`src/rtl/cache_mem_tester_pkg.sv`:
```
// Shared types for the cache traffic generator: FSM states, write-enable codes
// and the address-derived data pattern that both writer and checker agree on.
package cache_mem_tester_pkg;

    typedef enum logic [2:0] {
        ST_IDLE,
        ST_WR_ISSUE,
        ST_WR_WAIT,
        ST_RD_ISSUE,
        ST_RD_WAIT,
        ST_DONE
    } tester_state_t;

    localparam logic [3:0] WRITE_ALL = 4'b1111;
    localparam logic [3:0] READ      = 4'b0000;

    function automatic logic [31:0] pattern(input logic [31:0] addr, input logic [31:0] seed);
        return addr ^ seed;
    endfunction

endpackage

```
`src/rtl/access_timeout.sv`:
```
// Per-access watchdog: loadable down-counter, expiry once it has run down to zero.
// Load/clear take effect on the next edge; expiry is masked while a reload is pending.
module access_timeout #(
    parameter int unsigned LOAD_VALUE = 4095
) (
    input  logic clk,
    input  logic rst,
    input  logic load,
    input  logic clear,
    output logic expired
);

    localparam int unsigned CW = (LOAD_VALUE > 0) ? $clog2(LOAD_VALUE + 1) : 1;

    logic [CW-1:0] count;
    logic          armed;

    always_ff @(posedge clk or posedge rst) begin
        if (rst) begin
            count <= '0;
            armed <= 1'b0;
        end else if (clear) begin
            count <= '0;
            armed <= 1'b0;
        end else if (load) begin
            count <= CW'(LOAD_VALUE);
            armed <= 1'b1;
        end else if (armed && (count != '0)) begin
            count <= count - CW'(1);
        end
    end

    // A leftover count from the previous access must not fire before the reload lands.
    assign expired = armed && (count == '0) && !load;

endmodule

```
`src/rtl/cache_mem_tester.sv`:
```
// Writes addr^SEED to WORD_COUNT words through the cache CPU port, reads back and checks.
// Two cycles per access when the cache never stalls; waits on busy/data_out_ready, aborts on timeout.
module cache_mem_tester
    import cache_mem_tester_pkg::*;
#(
    parameter logic [31:0] ADDR_START     = 32'h0000_0000,
    parameter int unsigned WORD_COUNT     = 64,
    parameter logic [31:0] SEED           = 32'h1234_5678,
    parameter int unsigned TIMEOUT_CYCLES = 4096
) (
    input  logic        clk,
    input  logic        rst,
    input  logic        start,
    output logic [31:0] address,
    output logic [31:0] data_in,
    output logic [3:0]  write_enable,
    input  logic [31:0] data_out,
    input  logic        data_out_ready,
    input  logic        busy,
    output logic        running,
    output logic        done,
    output logic        pass,
    output logic        timeout,
    output logic [15:0] error_count,
    output logic [31:0] first_error_addr
);

    localparam int unsigned IDX_W    = (WORD_COUNT > 1) ? $clog2(WORD_COUNT) : 1;
    localparam logic [IDX_W-1:0] LAST_IDX = IDX_W'(WORD_COUNT - 1);
    localparam int unsigned TMO_LOAD = (TIMEOUT_CYCLES > 0) ? TIMEOUT_CYCLES - 1 : 0;

    tester_state_t    state;
    logic [IDX_W-1:0] word_idx;
    logic             tmo_load;
    logic             tmo_clear;
    logic             tmo_expired;
    logic             rd_mismatch;
    logic             last_word;
    logic [15:0]      error_count_inc;

    access_timeout #(
        .LOAD_VALUE(TMO_LOAD)
    ) u_access_timeout (
        .clk    (clk),
        .rst    (rst),
        .load   (tmo_load),
        .clear  (tmo_clear),
        .expired(tmo_expired)
    );

    assign rd_mismatch     = (data_out != pattern(address, SEED));
    assign last_word       = (word_idx == LAST_IDX);
    assign error_count_inc = (error_count == 16'hFFFF) ? error_count : error_count + 16'd1;

    // The counter is reloaded one edge after the FSM enters an issue state, so it is
    // loaded with TIMEOUT_CYCLES-1 to keep the abort at TIMEOUT_CYCLES+1 cycles after issue.
    always_ff @(posedge clk or posedge rst) begin
        if (rst) begin
            state            <= ST_IDLE;
            word_idx         <= '0;
            address          <= '0;
            data_in          <= '0;
            write_enable     <= READ;
            running          <= 1'b0;
            done             <= 1'b0;
            pass             <= 1'b0;
            timeout          <= 1'b0;
            error_count      <= '0;
            first_error_addr <= '0;
            tmo_load         <= 1'b0;
            tmo_clear        <= 1'b0;
        end else begin
            tmo_load  <= 1'b0;
            tmo_clear <= 1'b0;

            unique case (state)
                ST_IDLE, ST_DONE: begin
                    if (start) begin
                        state            <= ST_WR_ISSUE;
                        word_idx         <= '0;
                        address          <= ADDR_START;
                        write_enable     <= READ;
                        running          <= 1'b1;
                        done             <= 1'b0;
                        pass             <= 1'b0;
                        timeout          <= 1'b0;
                        error_count      <= '0;
                        first_error_addr <= '0;
                        tmo_load         <= 1'b1;
                    end
                end

                ST_WR_ISSUE: begin
                    if (tmo_expired) begin
                        state        <= ST_DONE;
                        write_enable <= READ;
                        running      <= 1'b0;
                        done         <= 1'b1;
                        pass         <= 1'b0;
                        timeout      <= 1'b1;
                        tmo_clear    <= 1'b1;
                    end else if (!busy) begin
                        state        <= ST_WR_WAIT;
                        data_in      <= pattern(address, SEED);
                        write_enable <= WRITE_ALL;
                    end
                end

                // busy is first sampled at the end of the cycle the write strobe is on the bus.
                ST_WR_WAIT: begin
                    write_enable <= READ;
                    if (tmo_expired) begin
                        state     <= ST_DONE;
                        running   <= 1'b0;
                        done      <= 1'b1;
                        pass      <= 1'b0;
                        timeout   <= 1'b1;
                        tmo_clear <= 1'b1;
                    end else if (!busy) begin
                        tmo_load <= 1'b1;
                        if (last_word) begin
                            state    <= ST_RD_ISSUE;
                            address  <= ADDR_START;
                            word_idx <= '0;
                        end else begin
                            state    <= ST_WR_ISSUE;
                            address  <= address + 32'd4;
                            word_idx <= word_idx + IDX_W'(1);
                        end
                    end
                end

                ST_RD_ISSUE: begin
                    write_enable <= READ;
                    if (tmo_expired) begin
                        state     <= ST_DONE;
                        running   <= 1'b0;
                        done      <= 1'b1;
                        pass      <= 1'b0;
                        timeout   <= 1'b1;
                        tmo_clear <= 1'b1;
                    end else if (!busy) begin
                        state <= ST_RD_WAIT;
                    end
                end

                ST_RD_WAIT: begin
                    write_enable <= READ;
                    if (tmo_expired) begin
                        state     <= ST_DONE;
                        running   <= 1'b0;
                        done      <= 1'b1;
                        pass      <= 1'b0;
                        timeout   <= 1'b1;
                        tmo_clear <= 1'b1;
                    end else if (data_out_ready && !busy) begin
                        if (rd_mismatch) begin
                            error_count <= error_count_inc;
                            if (error_count == '0) begin
                                first_error_addr <= address;
                            end
                        end
                        if (last_word) begin
                            state     <= ST_DONE;
                            running   <= 1'b0;
                            done      <= 1'b1;
                            pass      <= !rd_mismatch && (error_count == '0) && !timeout;
                            tmo_clear <= 1'b1;
                        end else begin
                            state    <= ST_RD_ISSUE;
                            address  <= address + 32'd4;
                            word_idx <= word_idx + IDX_W'(1);
                            tmo_load <= 1'b1;
                        end
                    end
                end

                default: begin
                    state        <= ST_IDLE;
                    write_enable <= READ;
                    running      <= 1'b0;
                end
            endcase
        end
    end

endmodule

```
`config.mk`:
```
export PLATFORM = ihp-sg13g2
export DESIGN_NAME = cache_mem_tester
export DESIGN_NICKNAME = d
export VERILOG_FILES = /design/src/rtl/cache_mem_tester_pkg.sv /design/src/rtl/access_timeout.sv /design/src/rtl/cache_mem_tester.sv
export SDC_FILE = /design/constraint.sdc
export NUM_CORES = 1
export LEC_CHECK = 0
export ABC_AREA = 0
export BUFFER_PORTS_ARGS = -buffer_cell sg13g2_buf_2
export CORE_UTILIZATION = 40
export DETAILED_ROUTE_END_ITERATION = 7
export GPL_TIMING_DRIVEN = 0
export SLEW_MARGIN = 20
export SYNTH_ARGS = -nofsm -noshare
export SYNTH_HDL_FRONTEND = slang
export SYNTH_SLANG_ARGS = --single-unit
export TNS_END_PERCENT = 30
```
`constraint.sdc`:
```
create_clock -name clk -period 2.6 [get_ports clk]
set_input_delay 0.26 -clock clk [delete_from_list [all_inputs] [get_ports clk]]
set_output_delay 0.26 -clock clk [all_outputs]
set_load 0.05 [all_outputs]
```
==> results_dict.tcl, run 1 <==
set metrics [dict create \
    final_common_cell "buf_2" \
    max_stage_delay_ps 410 \
    finalCritPeriodShare 0.870 \
    cts_made_buffers 49 \
    hpwlAfterDp_um 23600 \
    comb_power_share 0.219 \
    via_per_inst 6.08 \
    numPortBuffers 148 \
    synth_top_cell_by_area "dfrbpq_1" \
    crit_path_end_kind "flip-flop" \
    power.density_nw_per_um2 463 \
    cpMostUsedCell "buf_1" \
    tap_cells 0 \
    ys_ff_latch 135 \
    cts_resized 0 \
    critPathKind "flip-flop to flip-flop" \
    antenna_found_initial 0 \
    final_layout_size_suffix_gt1_frac 0.227 \
    firstDrtPassIters 4 \
    crit_fanout 8 \
    p_seq_frac 0.429 \
    maxCapViolCount 0 \
    yosysSeqAreaShare 0.519 \
    multiInputGateArea_um2 5150 \
    fin_util 0.518 \
    gp_congestion 0.568 \
    syn_inst 780 \
    synth.top_cell.area_share 0.519 \
    wl_metal2_um 15700 \
    final_cell_mix "buf_2 (169), dfrbpq_1 (135), buf_1 (99), nand2_1 (90), o21ai_1 (82)" \
    path_clk_slew_ps 20 \
    drt_iter0_drc 415 \
    syn_area_um2 12700 \
    required_ps 2850 \
    grt_pass1_vias 6468 \
    arrival_ps 2510 \
    cp-start-kind "flip-flop" \
    drv_fanout 1 \
    finalSetupTns_ps 0 \
    fmax_mhz 442 \
    initial_core_util 0.412 \
    cts_setup_buffers 0 \
    setup_viol_count_final 0 \
    die_w_um 213 \
    grt_pass1_wl_um 46600 \
    wl_per_cell_um 29.6 \
    outcome "complete, but fails checks" \
    synth.distinct_cells 35 \
    cts_tree "done" \
    crit_buf_inv 5 \
    die_h_um 213 \
    maxSlewViolCount 0 \
    hold_violations 0 \
    crit_start "address[22]" \
    p_leak_nw 1040 \
    min_from "start" \
    min_path_type "input port to flip-flop" \
    die-area_um2 45600 \
    clk_latency_ps 370 \
    synth_area_leaders "dfrbpq_1 (52%), o21ai_1 (5.8%), xnor2_1 (5.2%)" \
    swShare 0.270 \
    wl_metal3_um 14400 \
    crit_chain "buf_1 > xnor2_1 > nand4_1 > nor4_1 > a21oi_1 > buf_2 > buf_1 > nand2_2 > buf_4 > buf_1 > or4_1 > nand3_1" \
    grt_max_degree 17 \
    crit_path_top_delay_cell "nor4_1" \
    rows 46 \
    drt_wl_total_um 30800 \
    tightest_slew_ps 422 \
    yosys_warnings 1 \
    ant_nets 0 \
    switching_power_mw 2.00 \
    hold_buffers 0 \
    clockRootBuffer "buf_8" \
    peakVddDrop_mv 10.3 \
    final-seq-area_um2 6610 \
    gr-total-overflow 0 \
    cts.sinks 135 \
    rsz0062_at_grt "false" \
    coreArea_um2 31000 \
    final_nets 1073 \
    timing.max_slew.rel_slack 0.832 \
    avgSynthCellArea_um2 16.3 \
    fillers 1755 \
    route.metal4.wl_um 660 \
    h-tree-depth 5 \
    violations "max-fanout violations" \
    period_minus_slack_ps 2260 \
    drc_errors 0 \
    boundaryPins 157 \
    num_vias 6330 \
    r2r_start "address[22]" \
    syn_to_final_growth_pct 25.9 \
    p_int_mw 5.42 \
    clockBufferDepth 3 \
    grt_use_total 0.0908 \
    path_delay_family "simple AND/OR/NAND/NOR gates" \
    p_clk_frac 0.353 \
    n_antenna_cell 0 \
    skew_ps 12.3 \
]
-- sequential cells by signal, indices dropped and copies added (netlist names), 3 cells and up --
register                flops
word_idx                    6
error_count                16
state                       3
address                    30
first_error_addr           30
data_in                    30
u_access_timeout.count     12
-- logic make-up after synthesis --
group           share of synthesized area
flops                               0.519
mux                                0.0214
simple gates                        0.207
xor+xnor                           0.0775
buf+inv                            0.0762
other cells                      0.000570
compound gates                     0.0984
-- power groups by stage --
stage	clock network, mW	logic (mW)	registers, mW
detailed placement	0	1.62	3.21
global route	2.75	1.76	3.20
global placement	0	1.52	3.21
finish	2.62	1.63	3.18
floorplan	0	0.835	3.43
CTS	2.64	1.63	3.19
-- layout make-up --
type / instances / share of cell area
Timing Repair Buffer: 200 / 0.107
Inverter: 56 / 0.0195
Clock buffer: 49 / 0.0938
Buffer: 75 / 0.0412
Tie cell: 6 / 0.00271
Sequential cell: 135 / 0.412
Clock inverter: 7 / 0.00238
Multi-Input combinational cell: 513 / 0.321
-- worst paths after layout --
kind	cells past startpoint	endpoint	slack [ps]
worst max-delay path	12	error_count[2]	340
worst min-delay path	3	running	180
worst max register to register	12	error_count[2]	340
worst min register to register	2	data_in[18]	280
max in group asynchronous	5	first_error_addr[6]	1660
min in group asynchronous	3	word_idx[3]	340
-- synthesized netlist by cell type --
library cell	count
and3_1	4
nand4_1	27
nor2b_1	3
a22oi_1	7
and4_1	2
nor4_2	1
nor3_2	2
nor2_1	49
tielo	1
buf_8	3
buf_1	47
or2_1	10
xnor2_1	46
inv_1	55
a21o_1	7
and3_2	1
dfrbpq_1	135
or4_1	6
nand3b_1	2
nor4_1	20
nor2_2	4
mux2_1	15
o21ai_1	82
buf_2	21
a21oi_1	38
and2_1	11
nand3_1	29
inv_4	1
nor3_1	22
or3_1	4
nand2_2	1
nand2b_1	8
nand2_1	90
xor2_1	22
buf_4	4
-- layer usage --
| metal | part of all wire | vias to the layer above | track usage |
|---|---|---|---|
| Metal5 | 0 | - | 0 |
| Metal4 | 0.021 | 0 | 0 |
| Metal3 | 0.47 | 126 | 0.151 |
| Metal2 | 0.51 | 2987 | 0.219 |
| Metal1 | - | 3217 | - |
-- tightest hold or removal path, cell delays in order --
cell     delay [ps]
buf_1           130
a21oi_1          90
a21oi_1          30
-- stage by stage --
step	setup slack, ps	std cells	power, mW	hold WS (ps)	cell area (um2)
after detailed placement	276	985	4.83	275	14500
after global routing	78.3	1041	7.72	163	16000
after floorplan	896	785	4.26	249	12800
after CTS	284	1041	7.45	152	16000
final	337	1041	7.43	182	16000
after global placement	318	933	4.73	271	14100
No activity file was read; power rests on OpenSTA's default activity.
==> run 2, diff against run 1 <==
- GPL_TIMING_DRIVEN: 0 -> unset
==> run 2 against run 1 <==
Net effect:
- routed wire length fell by 5.3%
- final cell count decreased by 4.9%
- maximum frequency grew 11%
- global-route usage down 0.52 points
- utilization fell by 1.5 points
- final area decreased by 2.9%
- the run still ends with max-fanout violations unresolved
- setup slack better by 220 ps
- die area unchanged
==> results_dict.tcl, run 2 (same netlist as run 1, synthesis figures left out) <==
set metrics [dict create \
    outcome "complete, but fails checks" \
    max_stage_delay_ps 340 \
    layout.cells.non_filler 990 \
    setup_viol_count_final 0 \
    finalCritPeriodShare 0.787 \
    hold_ws_ps 139 \
    maxSlewViolCount 0 \
    post-place-ws_ps 505 \
    hpwlAfterDp_um 22300 \
    critPathKind "flip-flop to flip-flop" \
    reg.largest.list "address: 30 flops, data_in: 30 flops, first_error_addr: 30 flops" \
    peakVddDrop_mv 8.83 \
    crit_fanout 8 \
    boundaryPins 157 \
    ant_nets 0 \
    rows 46 \
    final_cell_mix "buf_2 (150), dfrbpq_1 (135), nand2_1 (90), o21ai_1 (82), buf_1 (73)" \
    final_layout_size_suffix_gt1_frac 0.213 \
    drt_iter0_drc 327 \
    crit_chain "xnor2_1 > nand4_1 > nor4_1 > a21oi_1 > a21oi_1 > nor2_1 > buf_1 > buf_1 > o21ai_1" \
    antenna_found_initial 0 \
    tightest_slew_ps 519 \
    p_leak_nw 1060 \
    timing.max_slew.rel_slack 0.793 \
    gp_congestion 0.563 \
    n_antenna_cell 0 \
    crit_path_end_kind "flip-flop" \
    maxCapViolCount 0 \
    rsz0062_at_grt "false" \
    die-area_um2 45600 \
    drc_errors 0 \
    gr-total-overflow 0 \
    fillers 1774 \
    place_inst 934 \
    multiInputGateArea_um2 5150 \
    path_clk_slew_ps 30 \
    h-tree-depth 5 \
    grt_pass1_vias 6264 \
    cts_resized 0 \
    wl_per_cell_um 29.5 \
    cts_tree "done" \
    final_common_cell "buf_2" \
    fin_util 0.503 \
    cp-start-kind "flip-flop" \
    power.density_nw_per_um2 465 \
    period_minus_slack_ps 2050 \
    clockBufferDepth 3 \
    num_vias 6082 \
    grt_pass1_wl_um 44300 \
    required_ps 2840 \
    drv_fanout 1 \
    coreArea_um2 31000 \
    skew_ps 9.28 \
    cts_made_buffers 49 \
    hold_buffers 0 \
    fin_ws_ps 554 \
    final-seq-area_um2 6610 \
    drt_wl_total_um 29200 \
    initial_core_util 0.412 \
    firstDrtPassIters 4 \
    cts.sinks 135 \
    tap_cells 0 \
    violations "max-fanout violations" \
    clockRootBuffer "buf_8" \
    syn_to_final_growth_pct 22.2 \
    clk_latency_ps 370 \
    via_per_inst 6.14 \
    fmax_mhz 489 \
    grt_use_total 0.0856 \
    final_nets 1022 \
    min_path_type "input port to flip-flop" \
    numPortBuffers 150 \
    die_w_um 213 \
    grt_max_degree 17 \
    die_h_um 213 \
    finalSetupTns_ps 0 \
    cts_setup_buffers 0 \
    hold_violations 0 \
    arrival_ps 2280 \
    crit_path_top_delay_cell "nor4_1" \
]
[run 2: final cells by class]
class,count,share of cell area
clock buffers,49,0.0966
clock inverters,7,0.00245
inverters,56,0.0200
multi-input cells,513,0.331
flip-flops and latches,135,0.425
tie cells,6,0.00280
repair buffers,224,0.123
[run 2: final timing paths]
path	slack (ps)	from	cells past startpoint	end
min in group asynchronous	180	rst	2	first_error_addr[9]
hold reg to reg	280	data_in[12]	2	data_in[12]
setup reg to reg	550	address[29]	9	first_error_addr[26]
hold / removal	140	start	3	running
max in group asynchronous	1700	rst	5	data_in[14]
setup / recovery	550	address[29]	9	first_error_addr[26]
[run 2: power by group]
part | switching (mW) | internal [mW]
combinational | 1.02 | 0.420
sequential | 0.118 | 3.10
clock | 0.764 | 1.83
[run 2: per-stage QoR]
stage | area [um2] | power (mW)
global route | 15600 | 7.54
CTS | 15600 | 7.27
finish | 15600 | 7.25
floorplan | 12800 | 4.26
detailed placement | 14000 | 4.68
global placement | 14000 | 4.66
[run 2: worst max-delay path, delay by kind of cell (launching register included)]
family | cells | cell delay (ps)
buffers and inverters | 2 | 340
and+or+nand+nor | 3 | 680
DFF | 1 | 290
AOI/OAI and AO/OA | 3 | 460
xor gates and xnor gates | 1 | 140
[run 2: routing by layer]
metal,share of wire,global-route usage,routed length (um)
Metal4,0.027,0.00262,782
Metal2,0.51,0.203,14800
Metal5,0,0,0
Metal3,0.47,0.143,13600
==> run 3, diff against run 2 <==
- clock period: 2.6 -> 1.87 ns (I/O delays scaled with it)
==> run 3 against run 2 <==
Net effect:
- the run still ends with max-fanout violations unresolved
- critical path depth is 1 lower
- clock power is 39% higher
- sequential power is 39% higher
- die area stayed put
- via count is 1.7% higher
- critical path type unchanged
- critical endpoint is now address[30]
- largest cell class unchanged
==> results_dict.tcl, run 3 (same netlist as run 1, synthesis figures left out) <==
set metrics [dict create \
    outcome "complete, but fails checks" \
    violations "max-fanout violations" \
    worstSetupEndpoint "address[30]" \
    placed_area_um2 14400 \
    grt_pass1_vias 6567 \
    syn_to_final_growth_pct 26.1 \
    crit_fanout 6 \
    final_layout_size_suffix_gt1_frac 0.223 \
    reg2reg_depth 8 \
    grt_max_degree 17 \
    die_h_um 213 \
    skew_ps 13.9 \
    path_clk_slew_ps 20 \
    drc_errors 0 \
    maxCapViolCount 0 \
    reg2reg_to "address[30]" \
    fin_util 0.519 \
    tightest_slew_ps 483 \
    tap_cells 0 \
    cts.sinks 135 \
    power.density_nw_per_um2 636 \
    antenna_found_initial 0 \
    route.metal4.wl_um 516 \
    hpwlAfterDp_um 22700 \
    cp.depth 8 \
    cp-start-kind "flip-flop" \
    fmax_mhz 581 \
    min_path_type "input port to flip-flop" \
    hold_ws_ps 63.8 \
    n_antenna_cell 0 \
    setup_viol_count_final 0 \
    initial_core_util 0.412 \
    swShare 0.262 \
    num_vias 6187 \
    layout.cells.non_filler 1043 \
    coreArea_um2 31000 \
    p_leak_nw 1030 \
    critPathKind "flip-flop to flip-flop" \
    finalCritPeriodShare 0.920 \
    crit_buf_inv 1 \
    p_clk_frac 0.353 \
    clockRootBuffer "buf_8" \
    switching_power_mw 2.67 \
    die_w_um 213 \
    grt_use_total 0.0858 \
    r2r_start "address[16]" \
    drv_fanout 1 \
    boundaryPins 157 \
    crit_path_top_delay_cell "nand4_1" \
    crit_path_end_kind "flip-flop" \
    period_minus_slack_ps 1720 \
    final_common_cell "buf_2" \
    wl_per_cell_um 28.1 \
    numPortBuffers 150 \
    path_delay_family "simple AND/OR/NAND/NOR gates" \
    p_int_mw 7.53 \
    r2r_slack_ps 150 \
    p_seq_frac 0.438 \
    gp_congestion 0.571 \
    cts_made_buffers 49 \
    drt_iter0_drc 307 \
    clk_latency_ps 370 \
    ant_nets 0 \
    maxSlewViolCount 0 \
    clockBufferDepth 3 \
    rsz0062_at_grt "true" \
    max_stage_delay_ps 270 \
    timing.max_slew.rel_slack 0.807 \
    required_ps 2120 \
    firstDrtPassIters 5 \
    hold_buffers 0 \
    final_nets 1075 \
    final_cell_mix "buf_2 (160), dfrbpq_1 (133), buf_1 (110), nand2_1 (90), o21ai_1 (82)" \
    comb_power_share 0.209 \
    gr-total-overflow 0 \
    crit_start "address[16]" \
    drt_wl_total_um 29300 \
    final_area_um2 16100 \
    hold_violations 0 \
    finalSetupTns_ps 0 \
    die-area_um2 45600 \
    cts_tree "done" \
    wl_metal2_um 15000 \
    reg.largest.list "address: 30 flops, data_in: 30 flops, first_error_addr: 30 flops" \
    wl_metal3_um 13700 \
    via_per_inst 5.93 \
    arrival_ps 1970 \
    cpMostUsedCell "nand4_1" \
    crit_chain "buf_1 > nand3_1 > nor4_2 > nand4_1 > nor3_2 > nand4_1 > xor2_1 > nor2_2" \
    h-tree-depth 5 \
    grt_pass1_wl_um 44800 \
    rows 46 \
    peakVddDrop_mv 18.1 \
    place_inst 982 \
]
run 3: area by class of cell:
class,instances,area [um2]
Clock buffer,49,1500
Clock inverter,7,38.1
Fill cell,1760,14900
Inverter,56,312
Multi-Input combinational cell,513,5180
Sequential cell,135,6620
Tie cell,6,43.5
Timing Repair Buffer,277,2370
run 3: worst min path at each step:
| stage | cells after the start | slack [ps] | endpoint | startpoint |
|---|---|---|---|---|
| after CTS | 3 | 40 | running | start |
| after floorplan | 1 | 250 | u_access_timeout.count[10] | tmo_clear |
| after global routing | 3 | 50 | running | start |
| after detailed placement | 2 | 280 | data_in[12] | data_in[12] |
| after global placement | 2 | 270 | data_in[12] | data_in[12] |
| final | 3 | 60 | running | start |
run 3: layer usage:
layer	up-vias	share of wire	global-route usage
Metal1	3212	-	-
Metal5	-	0	0
Metal2	2883	0.51	0.201
Metal4	0	0.018	0
Metal3	92	0.47	0.147
run 3: repair_timing:
| item | in CTS | in global routing |
|---|---|---|
| setup buffers | 0 | 5 |
| setup endpoints to repair | 0 | 72 |
| gates resized for setup | 0 | 7 |
run 3: worst min-delay path: stages:
cell,delay [ps]
buf_2,100
a21oi_1,80
a21oi_1,30
run 3: power groups by stage:
stage	combinational, mW	sequential, mW	clock (mW)
floorplan	1.16	4.77	0
global placement	2.09	4.50	0
detailed placement	2.11	4.50	0
CTS	2.12	4.48	3.63
global route	2.33	4.51	3.77
finish	2.13	4.47	3.61
run 3: through the flow:
step,total power [mW],setup WS [ps]
floorplan,5.93,166
global placement,6.59,81.6
detailed placement,6.61,9.25
CTS,10.2,3.99
global route,10.6,-1.50
finish,10.2,149
